`config.mk`:
```
export PLATFORM = ihp-sg13g2
export DESIGN_NAME = combinational_to_sequencer
export DESIGN_NICKNAME = d
export VERILOG_FILES = /design/src/rtl/combinational_to_sequencer_pkg.sv /design/src/rtl/combinational_to_sequencer_settle_timer.sv /design/src/rtl/combinational_to_sequencer.sv
export SDC_FILE = /design/constraint.sdc
export NUM_CORES = 1
export LEC_CHECK = 0
export ABC_AREA = 1
export BUFFER_PORTS_ARGS = -buffer_cell sg13g2_buf_2
export CAP_MARGIN = 20
export CORE_UTILIZATION = 40
export DETAILED_ROUTE_END_ITERATION = 10
export PLACE_DENSITY = 0.65
export SYNTH_ARGS = -nofsm -noshare
export SYNTH_HDL_FRONTEND = slang
export SYNTH_SLANG_ARGS = --single-unit
```
`constraint.sdc`:
```
create_clock -name clk -period 0.9 [get_ports clk]
set_clock_uncertainty 0.05 [all_clocks]
set_input_delay 0.18 -clock clk [delete_from_list [all_inputs] [get_ports clk]]
set_output_delay 0.18 -clock clk [all_outputs]
set_load 0.02 [all_outputs]
```
`src/rtl/combinational_to_sequencer_pkg.sv`:
```
// Shared types and defaults for the combinational_to walking-one sequencer.
package combinational_to_sequencer_pkg;

  // Datapath width and matching index width (2**INDEX_W >= WIDTH)
  localparam int unsigned WIDTH_DEF   = 6;
  localparam int unsigned INDEX_W_DEF = 3;

  // Settle interval default and the counter width covering 1..15
  localparam int unsigned SETTLE_DEF  = 1;
  localparam int unsigned CNT_W       = 4;

  // Sequencer states; encodings are fixed so logs and probes stay readable
  typedef enum logic [1:0] {
    ST_IDLE   = 2'd0,
    ST_SETTLE = 2'd1,
    ST_HOLD   = 2'd2,
    ST_DONE   = 2'd3
  } state_e;

  // Countdown reload: the zero flag is checked on the last settle cycle
  function automatic logic [CNT_W-1:0] settle_reload(input int unsigned cycles);
    return CNT_W'(cycles - 1);
  endfunction

endpackage

```
`src/rtl/combinational_to_sequencer_settle_timer.sv`:
```
// Settle countdown for the sequencer.
//   clk, reset : clock and synchronous active-high reset
//   load       : load 'value' into the counter (wins over dec)
//   value      : reload value (settle cycles minus one)
//   dec        : count down by one, saturating at zero
//   zero_c     : combinational flag, counter is zero
module combinational_to_sequencer_settle_timer
  import combinational_to_sequencer_pkg::*;
#(
  parameter int unsigned TIMER_W = CNT_W
) (
  input  logic               clk,
  input  logic               reset,
  input  logic               load,
  input  logic [TIMER_W-1:0] value,
  input  logic               dec,
  output logic               zero_c
);

  logic [TIMER_W-1:0] cnt_q;

  // Counter register: load has priority, decrement stops at zero
  always_ff @(posedge clk) begin
    if (reset) begin
      cnt_q <= '0;
    end else if (load) begin
      cnt_q <= value;
    end else if (dec && (cnt_q != '0)) begin
      cnt_q <= cnt_q - TIMER_W'(1);
    end
  end

  assign zero_c = (cnt_q == '0);

endmodule

```
`src/rtl/combinational_to_sequencer.sv`:
```
// Walking-one sequencer for the combinational_to datapath: drives 1,2,4..MSB on
// dut_x, waits SETTLE_CYCLES, captures dut_x/dut_y and streams each pair out on
// a valid/ready handshake, then pulses done.
//   clk, reset        : clock, synchronous active-high reset
//   start, abort      : sweep control (start sampled in IDLE only, abort wins)
//   busy, done        : sweep in progress / one-cycle completion pulse
//   dut_x, dut_y      : registered datapath drive and its combinational response
//   res_valid/ready   : result handshake
//   res_x, res_y      : captured vector and response
//   res_index         : bit position of the set bit in res_x
module combinational_to_sequencer
  import combinational_to_sequencer_pkg::*;
#(
  parameter int unsigned WIDTH         = WIDTH_DEF,
  parameter int unsigned SETTLE_CYCLES = SETTLE_DEF,
  parameter int unsigned INDEX_W       = INDEX_W_DEF
) (
  input  logic               clk,
  input  logic               reset,
  input  logic               start,
  input  logic               abort,
  output logic               busy,
  output logic               done,
  output logic [WIDTH-1:0]   dut_x,
  input  logic [WIDTH-1:0]   dut_y,
  output logic               res_valid,
  input  logic               res_ready,
  output logic [WIDTH-1:0]   res_x,
  output logic [WIDTH-1:0]   res_y,
  output logic [INDEX_W-1:0] res_index
);

  state_e               state;
  logic [INDEX_W-1:0]   index_q;
  logic                 last_vec_c;
  logic                 accept_c;
  logic                 tmr_load_c;
  logic                 tmr_dec_c;
  logic                 tmr_zero_c;

  // The MSB vector is the final one; the walking one never shifts out
  assign last_vec_c = dut_x[WIDTH-1];
  assign accept_c   = (state == ST_HOLD) && res_ready;

  // Timer reloads exactly when the FSM enters SETTLE
  assign tmr_load_c = !abort &&
                      (((state == ST_IDLE) && start) ||
                       (accept_c && !last_vec_c));
  assign tmr_dec_c  = !abort && (state == ST_SETTLE);

  combinational_to_sequencer_settle_timer #(
    .TIMER_W (CNT_W)
  ) u_settle_timer (
    .clk    (clk),
    .reset  (reset),
    .load   (tmr_load_c),
    .value  (settle_reload(SETTLE_CYCLES)),
    .dec    (tmr_dec_c),
    .zero_c (tmr_zero_c)
  );

  // Sequencer FSM with registered outputs
  always_ff @(posedge clk) begin
    if (reset) begin
      state     <= ST_IDLE;
      dut_x     <= '0;
      index_q   <= '0;
      res_x     <= '0;
      res_y     <= '0;
      res_index <= '0;
      res_valid <= 1'b0;
      busy      <= 1'b0;
      done      <= 1'b0;
    end else begin
      done <= 1'b0;
      if (abort && (state != ST_IDLE)) begin
        // Captured result registers intentionally keep their last values
        state     <= ST_IDLE;
        dut_x     <= '0;
        res_valid <= 1'b0;
        busy      <= 1'b0;
      end else begin
        case (state)
          ST_IDLE: begin
            if (start && !abort) begin
              dut_x   <= WIDTH'(1);
              index_q <= '0;
              busy    <= 1'b1;
              state   <= ST_SETTLE;
            end
          end
          ST_SETTLE: begin
            if (tmr_zero_c) begin
              res_x     <= dut_x;
              res_y     <= dut_y;
              res_index <= index_q;
              res_valid <= 1'b1;
              state     <= ST_HOLD;
            end
          end
          ST_HOLD: begin
            if (accept_c) begin
              res_valid <= 1'b0;
              if (last_vec_c) begin
                state <= ST_DONE;
              end else begin
                dut_x   <= dut_x << 1;
                index_q <= index_q + INDEX_W'(1);
                state   <= ST_SETTLE;
              end
            end
          end
          ST_DONE: begin
            done  <= 1'b1;
            dut_x <= '0;
            busy  <= 1'b0;
            state <= ST_IDLE;
          end
          default: begin
            state <= ST_IDLE;
          end
        endcase
      end
    end
  end

endmodule

```
# After elaboration in Yosys (flattened, before gate mapping)
# Cells that the tools add are included.
# classes
addsub	2
n_eq_ne	7
muxes	19
bitwise	1
reduce_logical	28
# ops
operator	n
6-bit 2-to-1 mux	3
6-bit case mux with 3 select lines	1
3-bit AND reduction	4
3-bit 2-to-1 mux	3
1-bit logical AND	8
2-bit 2-to-1 mux	4
2-bit case mux with 4 select lines	1
2-bit nonzero test	4
2-bit != test, second input constant	3
3-bit case mux with 2 select lines	1
5-bit AND reduction	1
2-bit equality test, second input constant	2
4-bit zero test	1
1-bit 2-to-1 mux	4
1-bit case mux with 2 select lines	2
4-bit AND reduction	1
4-bit nonzero test	1
2-bit OR reduction	2
4-bit by 1-bit subtractor with 4-bit output, second input constant	1
3-bit by 1-bit adder with 3-bit output, second input constant	1
3-bit nonzero test	1
2-bit by 1-bit equality test with 1-bit output, second input constant	1
1-bit zero test	2
2-bit zero test	1
other kinds (4)	4
# word_totals
ff_bits	33
inputBits	11
output_inout_bits	24

# Depth between registers and ports, before layout
# Gate-level depths: netlist of the first run.
# depth
word_depth	6
mapped_depth	8
ltp_nobuf	8

# By module
# A second synthesis of the first run with hierarchy kept.
# unflattened
hier_cells	193
area_unflattened_um2	2933.9
# modules_own_cells
mod	instances	cells_per_inst	area_per_inst_um2
combinational_to_sequencer	1	158	2474.8
combinational_to_sequencer_settle_timer	1	35	459.0

# Worst setup path after synthesis of the first run
# Ideal clock, no wire load.
# synth_path
kind	reg2reg
startpoint	register state[1]
endpoint	register res_x[5]
setup_time_ns	0.131
t_arrival_ns	0.775
required_ns	0.719
path_slack_ns	-0.056
stages_incl_launch_ff	8
cell_sequence	dfrbpq_1 -> inv_4 -> nand2_2 -> nor2_2 -> nand2_2 -> buf_4 -> nor2_1 -> nor3_2
# synth_via
elab_chain_cells	4
elab_cells_between_ends	5
classes_between	eq/ne: 1; bitwise: 1; reduce/logical: 3
# synth_rtl
element	line_no	text
start: declaration	combinational_to_sequencer.sv:33	state_e state;
start signal: assignment	combinational_to_sequencer.sv:65	state <= ST_IDLE;
start signal: assignment	combinational_to_sequencer.sv:78	state <= ST_IDLE;
start signal: assignment	combinational_to_sequencer.sv:89	state <= ST_SETTLE;
2-bit nonzero test	combinational_to_sequencer.sv:76	if (abort && (state != ST_IDLE)) begin
1-bit logical AND	combinational_to_sequencer.sv:76	
1-bit inverter (no line)	n/a	
3-bit AND reduction (no line) *	n/a	
end signal: assignment	combinational_to_sequencer.sv:94	res_x <= dut_x;
end: declaration	combinational_to_sequencer.sv:28	output logic [WIDTH-1:0] res_x,
# Mark *: on every way between the ends. The rest lies on a longest branch, timed or not.
# A chain may end at the register's enable or synchronous reset.

# Worst setup path in the final report of the first run
# layout_path
startpoint	register state[1]
endpoint	register res_x[3]
# Same word-level chain as after synthesis.

==> results.sh, run 1 <==
export IMPL_status="complete, but fails checks"
export IMPL_violations="setup timing"
export IMPL_critPathCaptureType="register"
export IMPL_hold_viol=0
export IMPL_cp_top_family="simple AND/OR/NAND/NOR gates"
export IMPL_seq_area_um2=1620
export IMPL_grt_pass1_vias=1588
export IMPL_core_um2=7110
export IMPL_dr_pass1_iters=4
export IMPL_netlist_area_leader_share_pct=54.9
export IMPL_num_tap_cells=0
export IMPL_area_growth_pct=45.9
export IMPL_start_util_pct=41.5
export IMPL_grt_usage_pct=5.85
export IMPL_rsz0062_at_grt="true"
export IMPL_wl_per_cell_um=19.3
export IMPL_die_w_um=121
export IMPL_drc=0
export IMPL_cp_start_kind="register"
export IMPL_num_io_pins=35
export IMPL_fin_cells=308
export IMPL_globalplace_congestion=0.482
export IMPL_final_area_um2=4300
export IMPL_worstMarginPinSlew_ps=185
export IMPL_nNetsFinal=314
export IMPL_grt_pass1_wl_um=9280
export IMPL_placementRows=22
export IMPL_multi_input_area_um2=1370
export IMPL_cts_tree="done"
export IMPL_die_h_um=121
export IMPL_finalSetupTns_ps=-861
export IMPL_power_mw=3.72
export IMPL_hold_ws_ps=97.1
export IMPL_hp_start="dut_y[3]"
export IMPL_drv_slew=0
export IMPL_n_antenna_cell=0
export IMPL_wl_metal2_um=3330
export IMPL_ys_flop_type="dfrbpq_1"
export IMPL_route_metal4_wl_um=150
export IMPL_grt_max_degree=9
export IMPL_syn_area_um2=2950
export IMPL_period_share_pct=106
export IMPL_clockBufferDepth=2
export IMPL_cpMostUsedCell="nand2_2"
export IMPL_die_area_um2=14600
export IMPL_worst_hold_path_type="in -> reg"
export IMPL_setup_viol=30
export IMPL_io_buffer_count=34
export IMPL_cts_root_buf="buf_4"
export IMPL_critPathMaxFanout=8
export IMPL_cts_hold_buf=0
export IMPL_fill_cells=394
export IMPL_p_sw_share_pct=23.4
export IMPL_synth_warnings=1
export IMPL_avgSynthCellArea_um2=16.3
export IMPL_vias=1538
export IMPL_ys_top_cells_by_count="nor2_1, dfrbpq_1, nand2_1, inv_1"
export IMPL_htree_levels=3
export IMPL_ys_top_cells_by_area="dfrbpq_1, nor2_1, nand2_1"
export IMPL_critPathKind="reg -> reg"
export IMPL_worst_ir_drop_vdd_mv=5.53
export IMPL_antenna_found_initial=0
export IMPL_drive_gt1_share_pct=43.8
export IMPL_crit_path_start="state[1]$_SDFFE_PP0P_"
export IMPL_sequentialPowerShare_pct=58.9
export IMPL_power_switching_mw=0.870
export IMPL_syn_inst=181
export IMPL_synth_seq_area_share_pct=54.9
export IMPL_worstPathArrival_ps=1010
export IMPL_leakagePower_nw=198
export IMPL_yosysUniqueCellTypes=24
export IMPL_maxCapViolCount=0
export IMPL_p_comb_share_pct=20.7
export IMPL_ys_ff_latch=33
export IMPL_routed_wl_metal3_um=2460
export IMPL_p_int_mw=2.85
export IMPL_dp_hpwl_um=4440
export IMPL_clkLatencyLatePin_ps=220
export IMPL_drt_initial_drc_count=33
export IMPL_path_cells="inv_4 > nand2_2 > nor2_2 > nand2_2 > buf_4 > nor2_1 > nor3_2"
export IMPL_relSlewSlack_pct=92.6
export IMPL_ant_nets=0
export IMPL_yosysTopAreaCell="dfrbpq_1"
export IMPL_via_per_inst=4.99
export IMPL_numCtsBuffers=9
export IMPL_placedInstanceArea_um2=3820
export IMPL_worst_slack_ps=-51.1
export IMPL_dp_cells=283
export IMPL_overflow=0
export IMPL_cts_reportedPaths_clkPinSlew_ps=40
export IMPL_r2r_start="state[1]$_SDFFE_PP0P_"
export IMPL_worstPathRequired_ps=950
export IMPL_cts_sinks=33
export IMPL_min_period_ps=951
export IMPL_max_freq_ghz=1.05
export IMPL_slowest_stage="dfrbpq_2"
export IMPL_routed_wl_um=5940
export IMPL_critPathBufInv=2
export IMPL_power_density_nw_per_um2=866
export IMPL_clkPwrFrac_pct=20.5
export IMPL_drv_fanout=0
export IMPL_cpPeakStageDelay_ps=220
export IMPL_synth_most_common_cell="nor2_1"
## cells by family after synthesis
| family | count (synthesis) | share of synthesized area, % |
|---|---|---|
| buffers and inverters | 18 | 4.86 |
| other | 1 | 0.246 |
| DFF | 33 | 54.9 |
| and+or+nand+nor | 109 | 33.1 |
| AOI/OAI and AO/OA | 18 | 5.97 |
| xor gates and xnor gates | 2 | 0.985 |
## what timing repair did
| item | CTS | global route |
|---|---|---|
| setup buffers | 6 | 6 |
| hold endpoints to repair | 0 | 0 |
| setup endpoints to repair | 30 | 34 |
| pin swaps | 11 | 14 |
| resized for setup | 23 | 26 |
## path summary, 6_finish.rpt
check                                          endpoint  slack, ps  depth (start not counted)
worst min-delay path              res_y[3]$_SDFFE_PP0P_        100                          3
worst min register to register  index_q[2]$_SDFFE_PP0P_        260                          2
worst max register to register    res_x[3]$_SDFFE_PP0P_        -50                          7
worst max-delay path              res_x[3]$_SDFFE_PP0P_        -50                          7
## worst min-delay path, stage by stage
cell    delay (ps)
buf_2           60
nor2_2          60
nor3_2          40
## cells in the final DEF (no fill, tap or decap), types with 6 or more instances in the layout
| master | count |
|---|---|
| nand2_2 | 12 |
| buf_2 | 45 |
| nor2_2 | 31 |
| nand3_1 | 10 |
| a21oi_2 | 6 |
| inv_1 | 15 |
| nor3_2 | 15 |
| buf_4 | 11 |
| buf_1 | 32 |
| nor2_1 | 15 |
| nand2_1 | 18 |
| tiehi | 33 |
| nand4_1 | 6 |
| dfrbpq_1 | 29 |
## sequential cells by signal, indices dropped and copies added, names as in the netlist
register	flops
dut_x	6
res_x	6
res_y	6
u_settle_timer.cnt_q	4
index_q	3
res_index	3
state	2
busy	1
done	1
res_valid	1
## area by class of cell
cell class	count	area share, %
Sequential cell	33	37.8
Multi-Input combinational cell	129	31.8
Timing Repair Buffer	84	18.8
Tie cell	33	5.57
Clock buffer	9	3.04
Inverter	13	2.11
Clock inverter	7	0.886
## through the flow
stage               setup WS, ps  util (%)
floorplan                  -30.9         -
global placement           -58.6      53.8
detailed placement         -64.2      53.8
CTS                        -42.5      58.3
global route                -115      60.5
finish                     -51.1      60.5
## per-layer routing
metal / global-route usage (%) / part of all wire, % / up-vias
Metal1: - / - / 835
Metal2: 15.3 / 56 / 668
Metal3: 8.84 / 41 / 35
Metal4: 0 / 2.5 / 0
Metal5: 0 / 0 / -
## power groups by stage
stage / Sequential (mW) / Combinational [mW] / Clock, mW
global placement: 2.21 / 0.619 / 0
detailed placement: 2.21 / 0.626 / 0
finish: 2.19 / 0.769 / 0.762
global route: 2.20 / 0.852 / 0.847
floorplan: 2.25 / 0.331 / 0
CTS: 2.19 / 0.707 / 0.785
Power figures use the tool's default switching activity.
==> run 2: changes to the inputs <==
--- a/config.mk
+++ b/config.mk
@@ -11,6 +11,7 @@
 export CORE_UTILIZATION = 40
 export DETAILED_ROUTE_END_ITERATION = 10
 export PLACE_DENSITY = 0.65
+export REMOVE_ABC_BUFFERS = 1
 export SYNTH_ARGS = -nofsm -noshare
 export SYNTH_HDL_FRONTEND = slang
 export SYNTH_SLANG_ARGS = --single-unit
==> run 2 against run 1 <==
  * The flow still finishes with violations (setup timing)
  * Sequential share of layout area about the same
  * Register-to-register slack about the same
  * Wire length decreased by 3.4%
  * Critical path depth decreased by 1
  * Sequential power about the same
==> results.sh, run 2 (synthesis gave the netlist of run 1 again) <==
export IMPL_critPathMaxFanout=7
export IMPL_placementRows=22
export IMPL_hold_viol=0
export IMPL_grt_usage_pct=5.66
export IMPL_rsz0062_at_grt="true"
export IMPL_die_w_um=121
export IMPL_core_um2=7110
export IMPL_drive_gt1_share_pct=41.0
export IMPL_start_util_pct=41.5
export IMPL_fin_cells=310
export IMPL_p_comb_share_pct=21.0
export IMPL_num_io_pins=35
export IMPL_routed_wl_metal3_um=2540
export IMPL_numCtsBuffers=9
export IMPL_antenna_found_initial=0
export IMPL_die_h_um=121
export IMPL_relSlewSlack_pct=93.0
export IMPL_vias=1475
export IMPL_clkLatencyLatePin_ps=220
export IMPL_r2r_slack_ps=-50
export IMPL_n_antenna_cell=0
export IMPL_clkPwrFrac_pct=20.3
export IMPL_min_to="res_y[4]$_SDFFE_PP0P_"
export IMPL_max_freq_ghz=1.05
export IMPL_holdPathStages=3
export IMPL_ant_nets=0
export IMPL_min_period_ps=949
export IMPL_routed_wl_um=5740
export IMPL_power_density_nw_per_um2=870
export IMPL_grt_max_degree=9
export IMPL_timing_rr_end="dut_x[1]$_SDFFE_PP0P_"
export IMPL_dp_hpwl_um=4120
export IMPL_final_cell_mix="buf_2, tiehi, dfrbpq_1, buf_1, nor2_1"
export IMPL_leakagePower_nw=201
export IMPL_cts_reportedPaths_clkPinSlew_ps=40
export IMPL_worstPathRequired_ps=950
export IMPL_final_area_um2=4280
export IMPL_worst_ir_drop_vdd_mv=6.92
export IMPL_via_per_inst=4.76
export IMPL_htree_levels=3
export IMPL_worst_hold_path_type="in -> reg"
export IMPL_maxCapViolCount=0
export IMPL_placedInstanceArea_um2=3770
export IMPL_cp_start_kind="register"
export IMPL_sequentialPowerShare_pct=58.7
export IMPL_cpPeakStageDelay_ps=230
export IMPL_power_switching_mw=0.866
export IMPL_nNetsFinal=316
export IMPL_die_area_um2=14600
export IMPL_p_int_mw=2.86
export IMPL_worst_slack_ps=-49.2
export IMPL_hp_start="dut_y[4]"
export IMPL_cts_root_buf="buf_4"
export IMPL_slowest_stage="dfrbpq_2"
export IMPL_cts_sinks=33
export IMPL_overflow=0
export IMPL_cts_tree="done"
export IMPL_num_tap_cells=0
export IMPL_grt_pass1_wl_um=9020
export IMPL_violations="setup timing"
export IMPL_status="complete, but fails checks"
export IMPL_clockBufferDepth=2
export IMPL_drt_initial_drc_count=43
export IMPL_grt_pass1_vias=1550
export IMPL_worstPathArrival_ps=1000
export IMPL_drv_slew=0
export IMPL_setup_viol=28
export IMPL_r2r_start="state[0]$_SDFFE_PP0P_"
export IMPL_area_growth_pct=45.4
export IMPL_route_metal4_wl_um=57
export IMPL_critPathCaptureType="register"
export IMPL_hold_ws_ps=121
export IMPL_io_buffer_count=34
export IMPL_wl_per_cell_um=18.5
export IMPL_reg2reg_depth=6
export IMPL_layout_commonest_cell="buf_2"
export IMPL_path_cells="nor2_2 > inv_2 > a21oi_2 > buf_4 > nand4_1 > nand2_1"
export IMPL_dp_cells=280
export IMPL_p_sw_share_pct=23.2
export IMPL_drv_fanout=0
export IMPL_dr_pass1_iters=4
export IMPL_period_share_pct=105
export IMPL_reg_largest_list="dut_x (6), res_x (6), res_y (6)"
export IMPL_worstMarginPinSlew_ps=177
export IMPL_wl_metal2_um=3140
export IMPL_drc=0
export IMPL_globalplace_congestion=0.469
export IMPL_critPathKind="reg -> reg"
-- run 2: cell types whose count changed in the layout (fill, tap and decap cells not counted), moves of 3 or more --
| cell | delta |
|---|---|
| nor3_2 | -3 |
| nor2_2 | -15 |
| nor2_1 | +15 |
| nand2_1 | -4 |
| nand2_2 | +4 |
| buf_4 | +3 |
| a21oi_2 | +4 |
| a21oi_1 | -4 |
| nor3_1 | +3 |
-- run 2: timing repair --
item | 4_1_cts | 5_1_grt
pin swaps | 4 | 13
hold endpoints to repair | 0 | 0
resized for setup | 18 | 36
hold buffers | 0 | 0
endpoints found under the setup margin | 30 | 34
setup buffers | 11 | 8
-- run 2: layout make-up --
cell class | instances | area [µm²]
clock buffer | 9 | 131
clock inverter | 7 | 38.1
fill | 393 | 2820
inverter | 13 | 94.3
multi-input combinational | 129 | 1320
sequential | 33 | 1620
tie | 33 | 240
timing repair buffer | 86 | 838
-- run 2: worst max path at each step --
stage                                    startpoint                         to  cells past startpoint  slack (ps)
6_report                      state[0]$_SDFFE_PP0P_      dut_x[1]$_SDFFE_PP0P_                      6         -50
5_1_grt        u_settle_timer.cnt_q[0]$_SDFFE_PP0P_      res_x[1]$_SDFFE_PP0P_                      7        -140
4_1_cts        u_settle_timer.cnt_q[0]$_SDFFE_PP0P_  res_index[1]$_SDFFE_PP0P_                      7         -30
3_5_place_dp                  state[0]$_SDFFE_PP0P_      dut_x[0]$_SDFFE_PP0P_                      7         -90
3_3_place_gp                  state[0]$_SDFFE_PP0P_      dut_x[2]$_SDFFE_PP0P_                      7         -60
2_1_floorplan                 state[1]$_SDFFE_PP0P_  res_index[2]$_SDFFE_PP0P_                      7         -80
-- run 2: per-stage QoR --
step | TNS, ps | worst slack [ps] | util [%] | power (mW)
finish | -658 | -49.2 | 60.3 | 3.73
CTS | -314 | -34.0 | 57.6 | 3.66
detailed placement | -1250 | -90.9 | 53.0 | 2.82
global route | -3130 | -138 | 60.3 | 3.92
global placement | -975 | -63.1 | 53.0 | 2.81
floorplan | -1140 | -78.8 | - | 2.54
-- run 2: critical path, delay by kind of cell (launching register included) --
kind	cells	cell delay [ps]
AND/OR/NAND/NOR	3	260
flip-flops	1	230
buffers and inverters	2	180
AO/OA/AOI/OAI	1	110
-- run 2: layer usage --
metal | track usage, % | up-vias | part of all wire [%]
Metal1 | - | 840 | -
Metal2 | 14.3 | 627 | 55
Metal3 | 8.94 | 8 | 44
Metal4 | 0 | 0 | 0.99
Metal5 | 0 | - | 0
-- run 2: power groups by stage --
stage               registers (mW)  logic (mW)  clock network [mW]
floorplan                     2.25       0.293                   0
global placement              2.20       0.612                   0
detailed placement            2.20       0.614                   0
CTS                           2.18       0.683               0.792
global route                  2.19       0.865               0.860
finish                        2.19       0.782               0.757
==> run 3: changes to the inputs <==
--- a/config.mk
+++ b/config.mk
@@ -10,7 +10,7 @@
 export CAP_MARGIN = 20
 export CORE_UTILIZATION = 40
 export DETAILED_ROUTE_END_ITERATION = 10
-export PLACE_DENSITY = 0.65
+export PLACE_DENSITY = 0.68
 export REMOVE_ABC_BUFFERS = 1
 export SYNTH_ARGS = -nofsm -noshare
 export SYNTH_HDL_FRONTEND = slang
==> constraint.sdc (replaced) <==
create_clock -name clk -period 1 [get_ports clk]
set_clock_uncertainty 0.05 [all_clocks]
set_input_delay 0.2 -clock clk [delete_from_list [all_inputs] [get_ports clk]]
set_output_delay 0.2 -clock clk [all_outputs]
set_load 0.02 [all_outputs]
==> run 3 against run 2 <==
  * The run now ends clean
  * Design area shrank 7.9%
  * Sequential share of layout area grew 3.2 points
  * Non-clock buffer count shrank 21
  * First-iteration DRC count is the same
  * Flip-flop and latch count is the same
  * Die area is the same
  * Setup slack gained 110 ps
  * Register-to-register slack gained 110 ps
  * Core utilization shrank 4.7 points
  * Total power shrank 14%
  * Maximum frequency grew 0.86%
  * Critical path depth grew 1
  * Critical endpoint is now res_y[4]$_SDFFE_PP0P_
==> results.sh, run 3 (synthesis gave the netlist of run 1 again) <==
export IMPL_status="complete, no violations"
export IMPL_path_depth=7
export IMPL_holdPathStages=3
export IMPL_slowest_stage="dfrbpq_2"
export IMPL_drc=0
export IMPL_use_metal2_pct=13.3
export IMPL_die_area_um2=14600
export IMPL_worstPathArrival_ps=980
export IMPL_num_tap_cells=0
export IMPL_core_um2=7110
export IMPL_n_antenna_cell=0
export IMPL_worst_hold_path_type="in -> reg"
export IMPL_dr_pass1_iters=4
export IMPL_finalSetupTns_ps=0
export IMPL_drive_gt1_share_pct=30.1
export IMPL_grt_pass1_vias=1399
export IMPL_hold_viol=0
export IMPL_reg2reg_depth=7
export IMPL_area_growth_pct=33.9
export IMPL_routed_wl_um=5320
export IMPL_top_usage_layer="Metal2"
export IMPL_routed_wl_metal3_um=2340
export IMPL_clkLatencyLatePin_ps=220
export IMPL_cp_top_family="simple AND/OR/NAND/NOR gates"
export IMPL_grtUsagemetal4_pct=0
export IMPL_vias=1396
export IMPL_maxCapViolCount=0
export IMPL_placementRows=22
export IMPL_use_metal3_pct=8.14
export IMPL_hold_ws_ps=142
export IMPL_grt_max_degree=9
export IMPL_clockBufferDepth=2
export IMPL_cpPeakStageDelay_ps=220
export IMPL_num_io_pins=35
export IMPL_globalplace_congestion=0.467
export IMPL_route_metal4_wl_um=81
export IMPL_seq_area_um2=1620
export IMPL_via_per_inst=4.83
export IMPL_critPathBufInv=2
export IMPL_grt_usage_pct=5.22
export IMPL_nNetsFinal=295
export IMPL_drv_slew=0
export IMPL_die_h_um=121
export IMPL_cts_tree="done"
export IMPL_fill_cells=419
export IMPL_min_period_ps=941
export IMPL_power_density_nw_per_um2=813
export IMPL_relSlewSlack_pct=91.1
export IMPL_ant_nets=0
export IMPL_worst_ir_drop_vdd_mv=4.89
export IMPL_critPathCaptureType="register"
export IMPL_cts_root_buf="buf_4"
export IMPL_path_cells="inv_4 > nand2_2 > nor2_2 > nand2_2 > buf_4 > nor2_1 > nor3_2"
export IMPL_htree_levels=3
export IMPL_drv_fanout=0
export IMPL_start_util_pct=41.5
export IMPL_power_mw=3.21
export IMPL_max_freq_ghz=1.06
export IMPL_final_util_pct=55.5
export IMPL_io_buffer_count=34
export IMPL_overflow=0
export IMPL_die_w_um=121
export IMPL_period_share_pct=94.1
export IMPL_leakagePower_nw=213
export IMPL_critPathMaxFanout=7
export IMPL_drt_initial_drc_count=43
export IMPL_cts_sinks=33
export IMPL_cp_start_kind="register"
export IMPL_cpMostUsedCell="nand2_2"
export IMPL_layout_commonest_cell="nor2_1"
export IMPL_cts_reportedPaths_clkPinSlew_ps=40
export IMPL_worstMarginPinSlew_ps=224
export IMPL_worstPathRequired_ps=1040
export IMPL_setup_viol=0
export IMPL_numCtsBuffers=9
export IMPL_dp_hpwl_um=4070
export IMPL_multi_input_area_um2=1220
export IMPL_antenna_found_initial=0
export IMPL_wl_per_cell_um=18.4
export IMPL_critPathKind="reg -> reg"
export IMPL_grt_pass1_wl_um=8170
export IMPL_reg_largest_list="dut_x (6), res_x (6), res_y (6)"
export IMPL_final_cell_mix="nor2_1, buf_2, tiehi"
export IMPL_wl_metal2_um=2900
export IMPL_rsz0062_at_grt="true"
==> run 3: changes by cell type in the layout (fill, tap and decap cells not counted), sizes merged <==
cell / change
buf: -21
==> run 3: worst register-to-register path: cells and delay by family, from the launching register on <==
| kind | cells | stage delay [ps] |
|---|---|---|
| buf+inv | 2 | 170 |
| flops | 1 | 220 |
| simple gates | 5 | 380 |
==> run 3: per-stage QoR <==
step | instances | setup slack [ps] | instance area [µm²]
2_1_floorplan | 208 | 21.2 | 3120
3_3_place_gp | 264 | 32.7 | 3660
3_5_place_dp | 264 | -7.46 | 3660
4_1_cts | 281 | 2.44 | 3840
5_1_grt | 289 | -26.4 | 3950
6_report | 289 | 58.9 | 3950
==> run 3: worst paths after layout <==
path | from | slack (ps) | end
worst max-delay path | state[1]$_SDFFE_PP0P_ | 60 | res_y[4]$_SDFFE_PP0P_
worst min-delay path | dut_y[1] | 140 | res_y[1]$_SDFFE_PP0P_
worst max register to register | state[1]$_SDFFE_PP0P_ | 60 | res_y[4]$_SDFFE_PP0P_
worst min register to register | index_q[2]$_SDFFE_PP0P_ | 250 | index_q[2]$_SDFFE_PP0P_
==> run 3: routing by layer <==
layer | vias to the layer above | part of all wire (%)
Metal3 | 16 | 44
Metal4 | 0 | 1.5
Metal2 | 580 | 54
Metal1 | 800 | -
Metal5 | - | 0
==> run 3: report_power, final <==
part | switching, mW | internal [mW]
Sequential | 0.0459 | 1.92
Combinational | 0.344 | 0.221
Clock | 0.325 | 0.350
Total | 0.715 | 2.49
==> run 3: what timing repair did <==
item,4_1_cts,5_1_grt
setup buffers,1,8
gates resized for setup,0,13
pin swaps,1,7
cloned,0,0
hold buffers,0,0
setup endpoints to repair,3,32
==> run 3: final cells by class <==
| type | instances | share of cell area, % |
|---|---|---|
| Tie cell | 33 | 6.07 |
| Multi-Input combinational cell | 129 | 31.0 |
| Timing Repair Buffer | 65 | 15.5 |
| Clock buffer | 9 | 3.31 |
| Sequential cell | 33 | 41.1 |
| Clock inverter | 7 | 0.966 |
| Inverter | 13 | 2.11 |
